===== src/rtl/job_latency_stub.sv =====
// job_latency_stub: stand-in for a long-running generator job.
// Accepts a start, stays busy for a per-job number of cycles, then pulses
// done and presents a fixed result pixel. Supports abort, back-to-back
// restart from the done cycle and a wrapping completion counter.
// Optional feature: define JOB_STUB_REMAINING_EN to add remaining_out.
module job_latency_stub #(
    parameter int unsigned              CNT_WIDTH     = 32,
    parameter logic [CNT_WIDTH-1:0]     DEFAULT_DELAY = 50000,
    parameter int unsigned              PIXEL_WIDTH   = 12,
    parameter logic [PIXEL_WIDTH-1:0]   DONE_PIXEL    = 'h1FF
) (
    input  logic                   clk_in,
    input  logic                   reset_in,
    input  logic                   start_in,
    input  logic [CNT_WIDTH-1:0]   delay_in,
    input  logic                   abort_in,
    output logic                   busy_out,
    output logic                   done_out,
    output logic                   aborted_out,
    output logic                   on_out,
    output logic [PIXEL_WIDTH-1:0] pixel_out,
    output logic [7:0]             done_count_out
`ifdef JOB_STUB_REMAINING_EN
    ,
    output logic [CNT_WIDTH-1:0]   remaining_out
`endif
);

    typedef enum logic [1:0] {
        ST_IDLE = 2'd0,
        ST_RUN  = 2'd1,
        ST_DONE = 2'd2
    } state_t;

    state_t                 r_state;
    logic [CNT_WIDTH-1:0]   r_cnt;
    logic [CNT_WIDTH-1:0]   r_len;
    logic                   r_busy;
    logic                   r_done;
    logic                   r_aborted;
    logic                   r_on;
    logic [PIXEL_WIDTH-1:0] r_pixel;
    logic [7:0]             r_done_count;
    logic [CNT_WIDTH-1:0]   r_remaining;

    logic [CNT_WIDTH-1:0]   w_len_sel;
    logic                   w_last;

    // Job length chosen at start; zero request selects the default length.
    always_comb begin
        w_len_sel = (delay_in == '0) ? DEFAULT_DELAY : delay_in;
        w_last    = (r_cnt == (r_len - CNT_WIDTH'(1)));
    end

    // Job sequencer with all outputs registered; abort has priority over completion.
    always_ff @(posedge clk_in) begin
        if (reset_in) begin
            r_state      <= ST_IDLE;
            r_cnt        <= '0;
            r_len        <= '0;
            r_busy       <= 1'b0;
            r_done       <= 1'b0;
            r_aborted    <= 1'b0;
            r_on         <= 1'b0;
            r_pixel      <= '0;
            r_done_count <= '0;
            r_remaining  <= '0;
        end else begin
            r_done    <= 1'b0;
            r_aborted <= 1'b0;
            case (r_state)
                ST_IDLE, ST_DONE: begin
                    if (start_in) begin
                        r_len       <= w_len_sel;
                        r_cnt       <= '0;
                        r_pixel     <= '0;
                        r_busy      <= 1'b1;
                        r_remaining <= w_len_sel;
                        r_state     <= ST_RUN;
                    end else begin
                        r_state <= ST_IDLE;
                    end
                end
                ST_RUN: begin
                    if (abort_in) begin
                        r_busy      <= 1'b0;
                        r_aborted   <= 1'b1;
                        r_cnt       <= '0;
                        r_remaining <= '0;
                        r_state     <= ST_IDLE;
                    end else if (w_last) begin
                        r_busy       <= 1'b0;
                        r_done       <= 1'b1;
                        r_pixel      <= DONE_PIXEL;
                        r_on         <= 1'b1;
                        r_done_count <= r_done_count + 8'd1;
                        r_cnt        <= '0;
                        r_remaining  <= '0;
                        r_state      <= ST_DONE;
                    end else begin
                        r_cnt       <= r_cnt + CNT_WIDTH'(1);
                        r_remaining <= r_remaining - CNT_WIDTH'(1);
                    end
                end
                default: begin
                    r_state <= ST_IDLE;
                end
            endcase
        end
    end

    assign busy_out       = r_busy;
    assign done_out       = r_done;
    assign aborted_out    = r_aborted;
    assign on_out         = r_on;
    assign pixel_out      = r_pixel;
    assign done_count_out = r_done_count;

`ifdef JOB_STUB_REMAINING_EN
    assign remaining_out = r_remaining;
`else
    logic w_unused;
    assign w_unused = ^r_remaining;
`endif

endmodule


===== config.mk =====
export PLATFORM = ihp-sg13g2
export DESIGN_NAME = job_latency_stub
export DESIGN_NICKNAME = d
export VERILOG_FILES = /design/src/rtl/job_latency_stub.sv
export SDC_FILE = /design/constraint.sdc
export NUM_CORES = 1
export LEC_CHECK = 0
export ABC_AREA = 1
export BUFFER_PORTS_ARGS = -buffer_cell sg13g2_buf_2
export CAP_MARGIN = 20
export CORE_MARGIN = 24
export CORE_UTILIZATION = 45
export CTS_BUF_LIST = sg13g2_buf_16
export CTS_CLUSTER_DIAMETER = 60
export DETAILED_ROUTE_END_ITERATION = 10
export GPL_ROUTABILITY_DRIVEN = 0
export PLACE_DENSITY = 0.75
export SLEW_MARGIN = 40
export SYNTH_ARGS = -nofsm -noshare
export SYNTH_HDL_FRONTEND = slang
export SYNTH_SLANG_ARGS = --single-unit

===== constraint.sdc =====
create_clock -name clk_in -period 4.1 [get_ports clk_in]
set_input_delay 0.82 -clock clk_in [delete_from_list [all_inputs] [get_ports clk_in]]
set_output_delay 0.82 -clock clk_in [all_outputs]
set_load 0.03 [all_outputs]

# --- After elaboration in Yosys (flattened, before gate mapping) ---
# Index checks and enable logic that the tools add are counted.
op_classes:
  n_addsub: 3
  n_eq_ne: 7
  mux: 19
  n_bitwise: 2
  reduce_logical: 11
op_table:
  columns: ["op", "count"]
  rows:
  - ["32-bit two-way mux", 4]
  - ["32-bit case mux with 2 select lines", 1]
  - ["12-bit two-way mux", 3]
  - ["32-bit by 1-bit adder with 32-bit output, second input constant", 1]
  - ["32-bit == test", 1]
  - ["32-bit zero test", 1]
  - ["32-bit by 1-bit subtractor with 32-bit output, second input constant", 1]
  - ["12-bit case mux with 2 select lines", 1]
  - ["8-bit by 1-bit adder with 8-bit output, second input constant", 1]
  - ["1-bit two-way mux", 6]
  - ["2-bit inequality test, second input constant", 3]
  - ["3-bit AND reduction", 2]
  - ["2-bit two-way mux", 2]
  - ["2-bit case mux with 2 select lines", 1]
  - ["2-bit AND reduction", 2]
  - ["4-bit AND reduction", 1]
  - ["2-bit OR reduction", 2]
  - ["3-bit inequality test, second input constant", 1]
  - ["3-bit OR reduction", 1]
  - ["2-bit by 1-bit == test with 1-bit output, second input constant", 1]
  - ["2-bit == test, second input constant", 1]
  - ["2-bit zero test", 1]
  - ["1-bit NOT", 2]
  - ["1-bit case mux with 2 select lines", 1]
  - ["2-bit nonzero test", 1]
word_totals:
  ff_bits: 90
  input_bits: 36
  wordCells: 51

# --- Logic depth before layout (Yosys ltp) ---
# Gate-level depths: netlist of run 1.
depth:
  depth_word: 5
  ltp_mapped: 29
  depth_no_buf: 28

# --- Worst setup path before layout of run 1 ---
# No wires, ideal clock.
synth_timing:
  path_kind: "input to register"
  start: "input port start_in"
  end: "register r_cnt[31]"
  setup_ns: 0.120
  arrival_ns: 3.096
  setup_slack_ns: 0.884
  stages: 23
  path_buffers: 1
  cell_sequence: "nand2_1 -> inv_1 -> nor2_1 -> nor2_2 -> inv_1 -> nor2_1 -> inv_1 -> nor4_2 -> inv_1 -> nor2_2 -> and4_1 -> buf_2 -> nand3_1 -> nor2_2 -> nand2_2 -> nor3_2 -> nand3_1 -> nor3_1 -> nand3_1 -> nor2_1 -> nand3_1 -> xor2_1 -> nor2_1"
synth_via:
  elab_chain_len: 2
synth_rtl:
  columns: ["element", "line_no", "rtl"]
  rows:
  - ["from (decl)", "14", "input logic start_in,"]
  - ["2-bit inequality test (no source line)", null, null]
  - ["2-bit AND reduction (no source line)", null, null]
  - ["to (signal assigned)", "101", "r_cnt <= r_cnt + CNT_WIDTH'(1);"]
  - ["to (decl)", "36", "logic [CNT_WIDTH-1:0] r_cnt;"]
# No other way between the ends.
# A chain may end at the register's enable or synchronous reset.

# --- Final worst setup path of run 1 ---
layout_timing:
  start: "register r_len[1]"
  end: "register r_cnt[21]"
layout_via:
  elab_chain_len: 5
layout_rtl:
  columns: ["element", "line_no", "rtl"]
  rows:
  - ["from (decl)", "37", "logic [CNT_WIDTH-1:0] r_len;"]
  - ["from (signal assigned)", "74", "r_len <= w_len_sel;"]
  - ["32-bit by 1-bit subtractor with 32-bit output", "52", "w_last = (r_cnt == (r_len - CNT_WIDTH'(1)));"]
  - ["32-bit == test", "52", null]
  - ["32-bit two-way mux", "91", "end else if (w_last) begin"]
  - ["32-bit two-way mux", "85", "if (abort_in) begin"]
  - ["32-bit case mux with 2 select lines", "71", "case (r_state)"]
# No other way between the ends.

==> load_flow_metrics.sql, run 1 <==
INSERT INTO impl_metrics (metric_group, metric, value, unit) VALUES
('timing', 'whs', '295', 'ps'),
('logic_synthesis', 'post_synthesis_share_of_cell_area_spent_on_and_or_nand_and_nor_gates', '28.1', '%'),
('logic_synthesis', 'synth_warnings', '1', ''),
('floorplanning', 'floorplan.tapcells', '0', ''),
('clock_tree', 'ctsHoldBuffers', '0', ''),
('grt', 'antenna_violations_before_repair', '0', ''),
('logic_synthesis', 'synthesis.area', '8350', 'um2'),
('setup_path', 'nature_of_the_critical_path_startpoint', 'flip-flop', ''),
('pwr', 'cellPowerDensity', '204', 'nW/um2'),
('grt', 'first_pass_grt_wire_length', '24700', 'um'),
('min_path', 'worstHoldPathType', 'flip-flop to flip-flop', ''),
('layout', 'design.final.nets', '775', ''),
('layout', 'proportion_of_layout_cells_with_a_drive_suffix_above_1', '12.2', '%'),
('pwr', 'power.leakage', '0.539', 'uW'),
('clock_tree', 'worst_skew_pair.late_latency', '210', 'ps'),
('detailed_routing', 'drt-initial-drc-count', '210', ''),
('logic_synthesis', 'syn_area_per_cell', '14.2', 'um2'),
('setup_path', 'critPathKind', 'flip-flop to flip-flop', ''),
('clock_tree', 'clk_transition_reported_paths', '20', 'ps'),
('clock_tree', 'cts_tree', 'done', ''),
('floorplanning', 'placementRows', '35', ''),
('place', 'place_hpwl', '12100', 'um'),
('logic_synthesis', 'post_synth_mux_area_share', '0', '%'),
('floorplanning', 'die_width', '184', 'um'),
('detailed_routing', 'drt-vias-per-instance', '5.42', ''),
('run', 'maxCapViolations', '0', ''),
('grt', 'via_count_of_the_first_global_routing_pass', '4123', ''),
('layout', 'insertedDiodeCount', '0', ''),
('logic_synthesis', 'post_synth_inst_count', '590', ''),
('status', 'outcome', 'finished, violations left', ''),
('setup_path', 'cp.required', '4190', 'ps'),
('detailed_routing', 'drtAntennaViolNets', '0', ''),
('logic_synthesis', 'yosys_register_bits', '79', ''),
('timing', 'hold_viol_final', '0', ''),
('timing', 'timing_max_transition_violations_final', '0', ''),
('floorplanning', 'pin_count', '60', ''),
('grt', 'grt.overflow.total', '0', ''),
('setup_path', 'worst-path-max-fanout', '8', ''),
('floorplanning', 'design.die.area', '33900', 'um2'),
('layout', 'finished_layout_cells', '738', ''),
('timing', 'fanout_violations', '1', ''),
('clock_tree', 'cts_setup_buffers', '0', ''),
('layout', 'stdcell_area', '10100', 'um2'),
('layout', 'postLayoutCoreUtil', '56.3', '%'),
('logic_synthesis', 'yosys.area_share.xor_xnor', '7.65', '%'),
('layout', 'area_growth_syn_to_fin', '21.1', '%'),
('status', 'failing_checks', 'fanout limit', ''),
('setup_path', 'crit_arrival', '3730', 'ps'),
('detailed_routing', 'routed_wl', '15000', 'um'),
('detailed_routing', 'drc', '0', ''),
('logic_synthesis', 'yosysSeqAreaShare', '46.3', '%'),
('timing', 'finalCritPeriodShare', '88.6', '%'),
('timing', 'clock-skew-final', '9.33', 'ps'),
('timing', 'unrepaired_setup_endpoints_after_global_routing', 'no', ''),
('timing', 'period_needed', '3630', 'ps'),
('grt', 'grt_max_degree', '17', ''),
('timing', 'max-slew-margin-rel', '83.8', '%'),
('place', 'placed_area', '9340', 'um2'),
('clock_tree', 'root_buffer', 'sg13g2_buf_16', ''),
('floorplanning', 'coreArea', '18000', 'um2'),
('clock_tree', 'cts_resized', '0', ''),
('floorplanning', 'initial_utilization', '46.5', '%'),
('place', 'number_of_port_buffers', '56', ''),
('place', 'place_inst', '720', ''),
('detailed_routing', 'detail_route.wl_per_cell', '20.3', 'um'),
('setup_path', 'timing.reg2reg.setup_slack', '470', 'ps'),
('setup_path', 'worstRegToRegCells', '24', ''),
('clock_tree', 'cts_htree_levels', '4', ''),
('grt', 'total_global_route_track_usage', '6.27', '%'),
('setup_path', 'setup.worst_path.end_class', 'flip-flop', ''),
('logic_synthesis', 'synth_comb_area_leader', 'simple AND/OR/NAND/NOR gates', '');
-- per-layer routing --
metal,vias to the layer above,global-route usage (%),wire (um)
Metal5,-,0,0
Metal4,0,0.146,539
Metal3,95,9.45,6170
Metal2,1711,16.3,8290
Metal1,2191,-,-
-- kinds of logic after synthesis --
kind of cell              after synthesis
buffers and inverters                  96
other                                   2
xor gates and xnor gates               44
DFF                                    79
AOI/OAI and AO/OA                      89
and+or+nand+nor                       280
-- registers in the layout, summed over array words and instances (netlist names) --
signal	flops
on_out	1
busy_out	1
done_count_out	8
r_state	2
r_cnt	32
done_out	1
pixel_out	1
r_len	32
aborted_out	1
-- layout make-up --
class | instances | area (um2) | share of cell area (%)
inverters | 67 | 367 | 3.62
tie cells | 82 | 595 | 5.88
clock inverters | 1 | 5.44 | 0.0538
clock buffers | 17 | 771 | 7.62
repair buffers | 79 | 675 | 6.67
multi-input cells | 413 | 3830 | 37.9
flip-flops and latches | 79 | 3870 | 38.3
-- Yosys cell counts (all sizes together) --
cell type  count  area (um2)
a21o           1        12.7
nor2b          6        54.4
xnor2         39         566
inv           67         367
o21ai         40         363
nand4         14         152
nor3          12         152
nand2        116         856
and2           1        9.07
tielo          1        7.26
nor4          11         131
or2            1        9.07
nor2          70         526
nand3         40         363
nand3b         1        12.7
a21oi         42         381
dfrbpq        79        3870
buf           29         269
xor2           5        72.6
tiehi          1        7.26
nand2b         6        54.4
and4           1        14.5
and3           1        12.7
a221oi         6        87.1
-- power by group --
part | switching [uW] | total, uW | internal [uW]
clock network | 245 | 843 | 598
logic | 86.2 | 135 | 48.8
registers | 11.9 | 1090 | 1080
-- stage by stage --
step                power [uW]  setup slack, ps
finish                    2070              465
global route              2130             72.8
CTS                       2080              459
detailed placement        1230              444
global placement          1220              537
floorplan                 1190              884
-- critical path: stages, from the launching register on --
cell and delay (ps):
sg13g2_dfrbpq_1 210, sg13g2_nor2_2 110, sg13g2_nand4_1 200, sg13g2_nor3_2 140
sg13g2_nand4_1 240, sg13g2_nor3_2 150, sg13g2_nand4_1 210, sg13g2_nor3_2 160
sg13g2_nand4_1 250, sg13g2_nor3_2 160, sg13g2_nand4_1 250, sg13g2_nor3_2 160
sg13g2_nand2_1 110, sg13g2_nand2_1 70, sg13g2_nand2_1 60, sg13g2_nand2_1 40
sg13g2_nand2_1 50, sg13g2_nor3_1 150, sg13g2_nand3_1 150, sg13g2_nand2_1 110
sg13g2_nand2_2 70, sg13g2_nand2_2 80, sg13g2_buf_1 160, sg13g2_buf_1 180
sg13g2_nor2_1 60
-- cells in the final DEF (no fill, tap or decap), types with 14 or more instances in the layout --
cell,synthesis,routed
sg13g2_a21oi_1,42,42
sg13g2_tiehi,1,79
sg13g2_o21ai_1,40,40
sg13g2_xnor2_1,39,39
sg13g2_buf_2,1,56
sg13g2_nand4_1,14,14
sg13g2_nor2_1,65,65
sg13g2_nand2_1,112,112
sg13g2_buf_1,24,23
sg13g2_buf_16,0,17
sg13g2_inv_1,66,67
sg13g2_nand3_1,40,40
sg13g2_dfrbpq_1,79,79
-- final timing paths --
| check | startpoint | to |
|---|---|---|
| hold reg to reg | r_len[30]$_SDFFE_PP0P_ | r_len[30]$_SDFFE_PP0P_ |
| setup reg to reg | r_len[1]$_SDFFE_PP0P_ | r_cnt[21]$_SDFFE_PP0P_ |
| hold / removal | r_len[30]$_SDFFE_PP0P_ | r_len[30]$_SDFFE_PP0P_ |
| setup / recovery | r_len[1]$_SDFFE_PP0P_ | r_cnt[21]$_SDFFE_PP0P_ |
No activity file was read; power rests on OpenSTA's default activity.
==> inputs of run 2 (changes only) <==
Settings changed: ABC_AREA 1 to not set.
==> run 2 against run 1 <==
The flow still finishes with violations (fanout limit). Fmax grew 30%. Die area grew 7.3%. Largest power group unchanged. Final cell count shrank 2.8%.
==> load_flow_metrics.sql, run 2 <==
INSERT INTO impl_metrics (metric_group, metric, value, unit) VALUES
('status', 'outcome', 'finished, violations left', ''),
('status', 'failing_checks', 'fanout limit', ''),
('detailed_routing', 'dr_total_vias', '4204', ''),
('setup_path', 'worstPathCellList', 'nor4_2 -> nand3_1 -> nor4_1 -> nor3_1 -> a21o_1 -> or4_1 -> o21ai_1 -> a21o_1 -> buf_1 -> buf_1 -> nor2_2', ''),
('layout', 'mostFrequentLayoutCell', 'sg13g2_nand2_1', ''),
('setup_path', 'timing.critical_path.slowest_cell_delay', '340', 'ps'),
('floorplanning', 'initial_utilization', '46.1', '%'),
('clock_tree', 'cts_setup_buffers', '0', ''),
('logic_synthesis', 'synth_cell_type_count', '40', ''),
('timing', 'timing_max_transition_violations_final', '0', ''),
('detailed_routing', 'drc', '0', ''),
('clock_tree', 'cts_htree_levels', '4', ''),
('floorplanning', 'placementRows', '37', ''),
('logic_synthesis', 'post-synth-top-area-cell', 'sg13g2_dfrbpq_1', ''),
('pwr', 'cellPowerDensity', '199', 'nW/um2'),
('clock_tree', 'worst_skew_pair.late_latency', '210', 'ps'),
('detailed_routing', 'drt-vias-per-instance', '5.86', ''),
('layout', 'commonest_cells_after_routing_fill_and_taps_aside', '81 x sg13g2_nand2_1, 79 x sg13g2_dfrbpq_1, 79 x sg13g2_tiehi', ''),
('timing', 'period_needed', '2790', 'ps'),
('run', 'maxCapViolations', '0', ''),
('floorplanning', 'pin_count', '60', ''),
('setup_path', 'cpLargestDelayFamily', 'simple AND/OR/NAND/NOR gates', ''),
('logic_synthesis', 'yosys_register_bits', '79', ''),
('floorplanning', 'coreArea', '19900', 'um2'),
('grt', 'grt.overflow.total', '0', ''),
('logic_synthesis', 'yosysSeqAreaShare', '42.1', '%'),
('setup_path', 'setup.worst_path.end_class', 'flip-flop', ''),
('setup_path', 'nature_of_the_critical_path_startpoint', 'flip-flop', ''),
('place', 'number_of_port_buffers', '56', ''),
('detailed_routing', 'drt-initial-drc-count', '255', ''),
('layout', 'proportion_of_layout_cells_with_a_drive_suffix_above_1', '17.0', '%'),
('logic_synthesis', 'yosys-top-cells-count', '81 x sg13g2_nand2_1, 79 x sg13g2_dfrbpq_1, 42 x sg13g2_a21oi_1', ''),
('clock_tree', 'cts_buffer_depth', '2', ''),
('clock_tree', 'cts_tree', 'done', ''),
('timing', 'fanout_violations', '1', ''),
('timing', 'timing.final.setup_violations', '0', ''),
('timing', 'unrepaired_setup_endpoints_after_global_routing', 'no', ''),
('timing', 'max-slew-margin-rel', '84.3', '%'),
('grt', 'grt_max_degree', '17', ''),
('grt', 'total_global_route_track_usage', '6.83', '%'),
('floorplanning', 'die_width', '191', 'um'),
('place', 'place_hpwl', '14000', 'um'),
('min_path', 'worstHoldPathType', 'flip-flop to flip-flop', ''),
('logic_synthesis', 'dominantRegCellSynth', 'sg13g2_dfrbpq_1', ''),
('grt', 'first_pass_grt_wire_length', '28300', 'um'),
('logic_synthesis', 'syn_area_per_cell', '15.6', 'um2'),
('logic_synthesis', 'synthesis.area', '9180', 'um2'),
('setup_path', 'critical_path.n_buffers_inverters', '2', ''),
('timing', 'clock-skew-final', '6.17', 'ps'),
('detailed_routing', 'drtPass1Iterations', '4', ''),
('layout', 'area_growth_syn_to_fin', '14.9', '%'),
('pwr', 'p_total', '2100', 'uW'),
('clock_tree', 'root_buffer', 'sg13g2_buf_16', ''),
('logic_synthesis', 'synth_area_leaders', 'sg13g2_dfrbpq_1 42%, sg13g2_nand2_1 6.4%, sg13g2_xnor2_1 4.7%', ''),
('pwr', 'irDropWorstVdd', '3350', 'uV'),
('clock_tree', 'clk_transition_reported_paths', '20', 'ps'),
('setup_path', 'critPathKind', 'flip-flop to flip-flop', ''),
('clock_tree', 'cts_num_sinks', '79', ''),
('grt', 'antenna_violations_before_repair', '0', ''),
('detailed_routing', 'detail_route.wl_per_cell', '24.5', 'um'),
('logic_synthesis', 'synth_largest_type_area_fraction', '42.1', '%'),
('detailed_routing', 'drtAntennaViolNets', '0', ''),
('floorplanning', 'die_h', '191', 'um'),
('grt', 'via_count_of_the_first_global_routing_pass', '4407', ''),
('setup_path', 'crit_arrival', '2870', 'ps'),
('setup_path', 'cp.required', '4190', 'ps'),
('layout', 'design.final.nets', '754', ''),
('timing', 'totalNegativeSetupSlack', '0', 'ps'),
('clock_tree', 'cts_resized', '0', ''),
('pwr', 'power.leakage', '0.641', 'uW'),
('timing', 'hold_viol_final', '0', ''),
('timing', 'maxClockFrequency', '359', 'MHz'),
('timing', 'worst_slew_pin_slew', '394', 'ps'),
('timing', 'finalCritPeriodShare', '67.9', '%'),
('setup_path', 'worst-path-max-fanout', '8', ''),
('detailed_routing', 'routed_wl', '17600', 'um'),
('logic_synthesis', 'post_synth_inst_count', '589', ''),
('floorplanning', 'design.die.area', '36400', 'um2'),
('floorplanning', 'floorplan.tapcells', '0', ''),
('logic_synthesis', 'synth.most_common_cell', 'sg13g2_nand2_1', ''),
('logic_synthesis', 'synth_warnings', '1', ''),
('clock_tree', 'inserted_clock_buffers', '17', ''),
('setup_path', 'slowest_stage', 'sg13g2_nand3_1', ''),
('clock_tree', 'ctsHoldBuffers', '0', ''),
('layout', 'insertedDiodeCount', '0', '');
-- run 2: changes by cell type after synthesis, moves of 11 or more --
cell / delta
sg13g2_inv_1: -45
sg13g2_nand2_1: -31
sg13g2_nor2_2: +27
sg13g2_o21ai_1: -27
sg13g2_nor2_1: -25
sg13g2_xor2_1: +23
sg13g2_nor3_1: +18
sg13g2_nand3_1: -17
sg13g2_buf_4: +12
sg13g2_nor4_1: +11
-- run 2: logic make-up (layout without fill, tap and decap cells) --
group / after synthesis / count (layout) / synth area share, %
buffers and inverters: 71 / 119 / 8.56
DFF: 79 / 79 / 42.1
AOI/OAI and AO/OA: 69 / 69 / 7.51
muxes: 8 / 8 / 1.62
and+or+nand+nor: 302 / 302 / 30.8
xor gates and xnor gates: 58 / 58 / 9.17
other: 2 / 82 / 0.158
-- run 2: tightest hold or removal path, cell delays in order (launching register included) --
cell and delay, ps:
sg13g2_dfrbpq_1 170, sg13g2_inv_1 30, sg13g2_a21oi_1 50
-- run 2: metrics by stage --
step           hold slack [ps]  utilization [%]  setup slack, ps  cells  instance area (um2)
2_1_floorplan              286                -             1880    669                 9760
3_3_place_gp               281             49.0             1480    699                 9770
3_5_place_dp               288             49.0             1400    699                 9770
4_1_cts                    296             52.9             1350    717                10600
5_1_grt                    316             52.9             1100    717                10600
6_report                   290             52.9             1310    717                10600
-- run 2: worst paths after layout --
check	from	endpoint	slack, ps	cells past startpoint
worst min register to register	on_out$_SDFFE_PP0P_	on_out$_SDFFE_PP0P_	290	2
worst max register to register	r_len[5]$_SDFFE_PP0P_	r_cnt[15]$_SDFFE_PP0P_	1310	11
worst max-delay path	r_len[5]$_SDFFE_PP0P_	r_cnt[15]$_SDFFE_PP0P_	1310	11
worst min-delay path	on_out$_SDFFE_PP0P_	on_out$_SDFFE_PP0P_	290	2
-- run 2: metal layers --
metal | GRT usage, % | wire [um]
Metal5 | 0 | 0
Metal3 | 10.6 | 7730
Metal4 | 0.331 | 709
Metal2 | 17.1 | 9140
-- run 2: power breakdown --
| group | total (uW) | switching (uW) | internal [uW] |
|---|---|---|---|
| clock network | 848 | 250 | 598 |
| logic | 160 | 100 | 60.0 |
| registers | 1090 | 19.9 | 1070 |
| total | 2100 | 370 | 1730 |
-- run 2: area by class of cell --
class / count / area, um2
fill: 1125 / 9390
multi-input combinational: 437 / 4510
sequential: 79 / 3870
clock buffer: 17 / 771
timing repair buffer: 80 / 682
tie: 82 / 595
inverter: 21 / 114
clock inverter: 1 / 5.44
==> inputs of run 3 (changes only) <==
Settings changed: PLACE_DENSITY 0.75 to 0.77.
Clock period 4.1 ns to 2.2 ns, I/O delays scaled along.
==> run 3 against run 2 <==
The run still ends with fanout limit unresolved. Critical path depth shrank 2. Clock skew shrank 0.88 ps. Sequential share of layout area shrank 0.63 points. Sequential cell count is the same. Routed wire length grew 0.60%. Sequential power grew 86%.
==> load_flow_metrics.sql, run 3 (synthesis gave the netlist of run 2 again) <==
INSERT INTO impl_metrics (metric_group, metric, value, unit) VALUES
('setup_path', 'cpLargestDelayFamily', 'simple AND/OR/NAND/NOR gates', ''),
('floorplanning', 'placementRows', '37', ''),
('clock_tree', 'cts_htree_levels', '4', ''),
('grt', 'first_pass_grt_wire_length', '27800', 'um'),
('timing', 'worst_slew_pin_slew', '333', 'ps'),
('pwr', 'power_switching', '696', 'uW'),
('setup_path', 'worst-path-max-fanout', '6', ''),
('status', 'outcome', 'finished, violations left', ''),
('grt', 'grt.overflow.total', '0', ''),
('pwr', 'seq_power_share', '51.6', '%'),
('run', 'maxCapViolations', '0', ''),
('layout', 'proportion_of_layout_cells_with_a_drive_suffix_above_1', '17.9', '%'),
('floorplanning', 'coreArea', '19900', 'um2'),
('pwr', 'clkPwrFrac', '40.1', '%'),
('setup_path', 'critPathKind', 'flip-flop to flip-flop', ''),
('timing', 'clock-skew-final', '5.29', 'ps'),
('timing', 'maxClockFrequency', '478', 'MHz'),
('clock_tree', 'clk_transition_reported_paths', '20', 'ps'),
('floorplanning', 'die_h', '191', 'um'),
('detailed_routing', 'drt-vias-per-instance', '5.84', ''),
('clock_tree', 'cts_buffer_depth', '2', ''),
('timing', 'finalWorstSetupSlack', '107', 'ps'),
('detailed_routing', 'detail_route.wl_per_cell', '24.1', 'um'),
('layout', 'insertedDiodeCount', '0', ''),
('grt', 'grt_max_degree', '17', ''),
('timing', 'whs', '305', 'ps'),
('detailed_routing', 'drt-initial-drc-count', '252', ''),
('clock_tree', 'inserted_clock_buffers', '17', ''),
('floorplanning', 'design.die.area', '36400', 'um2'),
('layout', 'num-fill-cells', '1114', ''),
('layout', 'stdcell_area', '10700', 'um2'),
('layout', 'finished_layout_cells', '733', ''),
('detailed_routing', 'routed_wl', '17700', 'um'),
('place', 'number_of_port_buffers', '56', ''),
('place', 'place_hpwl', '14200', 'um'),
('setup_path', 'timing.critical_path.slowest_cell_delay', '270', 'ps'),
('timing', 'timing_max_transition_violations_final', '0', ''),
('timing', 'hold_viol_final', '0', ''),
('grt', 'total_global_route_track_usage', '6.67', '%'),
('detailed_routing', 'detailroute.wirelength.metal4', '758', 'um'),
('layout', 'mostFrequentLayoutCell', 'sg13g2_nand2_1', ''),
('grt', 'antenna_violations_before_repair', '0', ''),
('floorplanning', 'pin_count', '60', ''),
('pwr', 'power.leakage', '0.630', 'uW'),
('pwr', 'intPower', '3240', 'uW'),
('detailed_routing', 'metal3RoutedLength', '7550', 'um'),
('setup_path', 'slowest_stage', 'sg13g2_and3_2', ''),
('setup_path', 'crit_path_frequent_cell', 'sg13g2_nor4_1', ''),
('clock_tree', 'cts_num_sinks', '79', ''),
('setup_path', 'setup.worst_path.end_class', 'flip-flop', ''),
('floorplanning', 'floorplan.tapcells', '0', ''),
('detailed_routing', 'drtAntennaViolNets', '0', ''),
('layout', 'commonest_cells_after_routing_fill_and_taps_aside', '81 x sg13g2_nand2_1, 79 x sg13g2_dfrbpq_1, 79 x sg13g2_tiehi', ''),
('layout', 'area_growth_syn_to_fin', '16.9', '%'),
('timing', 'period_needed', '2090', 'ps'),
('place', 'placed_area', '9880', 'um2'),
('layout', 'design.final.nets', '770', ''),
('floorplanning', 'die_width', '191', 'um'),
('pwr', 'irDropWorstVdd', '6890', 'uV'),
('setup_path', 'cp.required', '2290', 'ps'),
('pwr', 'power_frac_comb', '8.3', '%'),
('layout', 'postLayoutCoreUtil', '53.8', '%'),
('pwr', 'p_sw_share', '17.7', '%'),
('setup_path', 'worstPathCellList', 'nor4_2 -> and3_2 -> xnor2_1 -> or4_1 -> nor4_1 -> and3_1 -> nand2_2 -> nor4_1 -> mux2_1', ''),
('clock_tree', 'worst_skew_pair.late_latency', '210', 'ps'),
('setup_path', 'nature_of_the_critical_path_startpoint', 'flip-flop', ''),
('clock_tree', 'ctsHoldBuffers', '0', ''),
('status', 'failing_checks', 'fanout limit', ''),
('detailed_routing', 'routedLengthmetal2', '9380', 'um'),
('timing', 'finalCritPeriodShare', '95.1', '%'),
('timing', 'max-slew-margin-rel', '86.7', '%'),
('detailed_routing', 'drc', '0', ''),
('clock_tree', 'root_buffer', 'sg13g2_buf_16', ''),
('timing', 'fanout_violations', '1', ''),
('timing', 'timing.final.setup_violations', '0', ''),
('detailed_routing', 'drtPass1Iterations', '5', ''),
('clock_tree', 'cts_tree', 'done', ''),
('place', 'place_inst', '709', ''),
('pwr', 'cellPowerDensity', '367', 'nW/um2'),
('floorplanning', 'initial_utilization', '46.1', '%'),
('min_path', 'worstHoldPathType', 'flip-flop to flip-flop', ''),
('setup_path', 'critical_path.n_buffers_inverters', '0', ''),
('detailed_routing', 'dr_total_vias', '4281', ''),
('grt', 'via_count_of_the_first_global_routing_pass', '4336', ''),
('setup_path', 'crit_arrival', '2190', 'ps'),
('place', 'dp_worst_setup_slack', '1.12', 'ps');
-- run 3: changes by cell type in the layout (fill, tap and decap cells not counted), sizes merged --
cell / delta
buf: +16
-- run 3: area by class of cell --
type                       count  area, um2  area share, %
tie                           82        595           5.54
sequential                    79       3870           36.1
clock buffer                  17        771           7.18
inverter                      21        114           1.06
multi-input combinational    437       4520           42.1
clock inverter                 1       5.44         0.0507
timing repair buffer          96        855           7.96
-- run 3: power groups by stage --
| stage | clock network (uW) | logic, uW | registers [uW] |
|---|---|---|---|
| global placement | 0 | 294 | 2040 |
| finish | 1580 | 327 | 2030 |
| global route | 1660 | 359 | 2030 |
| CTS | 1600 | 307 | 2030 |
| floorplan | 0 | 261 | 2030 |
| detailed placement | 0 | 303 | 2040 |
-- run 3: metal layers --
| metal | GRT usage, % | vias to the layer above | share of wire (%) |
|---|---|---|---|
| Metal1 | - | 2248 | - |
| Metal2 | 17.2 | 1923 | 53 |
| Metal3 | 10.3 | 110 | 43 |
| Metal4 | 0 | 0 | 4.3 |
| Metal5 | 0 | - | 0 |
-- run 3: what timing repair did --
item | 4_1_cts | 5_1_grt
hold endpoints to repair | 0 | 0
setup buffers | 0 | 6
cloned | 0 | 0
endpoints found under the setup margin | 1 | 30
gates resized for setup | 1 | 2
pin swaps | 0 | 3
-- run 3: worst reg2reg max path: cells and delay by family (launching register included) --
family | cells | stage delay, ps
XOR/XNOR | 1 | 100
flip-flops | 1 | 210
AND/OR/NAND/NOR | 7 | 1450
multiplexers | 1 | 220
-- run 3: stage by stage --
step | power, uW | setup TNS, ps
final | 3940 | 0
after global placement | 2340 | 0
after global routing | 4050 | -11.8
after floorplan | 2290 | 0
after detailed placement | 2350 | 0
after CTS | 3940 | 0
-- run 3: path summary, 6_finish.rpt --
path / startpoint / end / slack (ps) / cells past startpoint
hold reg to reg: on_out$_SDFFE_PP0P_ / on_out$_SDFFE_PP0P_ / 310 / 2
hold / removal: on_out$_SDFFE_PP0P_ / on_out$_SDFFE_PP0P_ / 310 / 2
setup / recovery: r_len[8]$_SDFFE_PP0P_ / done_count_out[7]$_SDFFE_PP0P_ / 110 / 9
setup reg to reg: r_len[8]$_SDFFE_PP0P_ / done_count_out[7]$_SDFFE_PP0P_ / 110 / 9
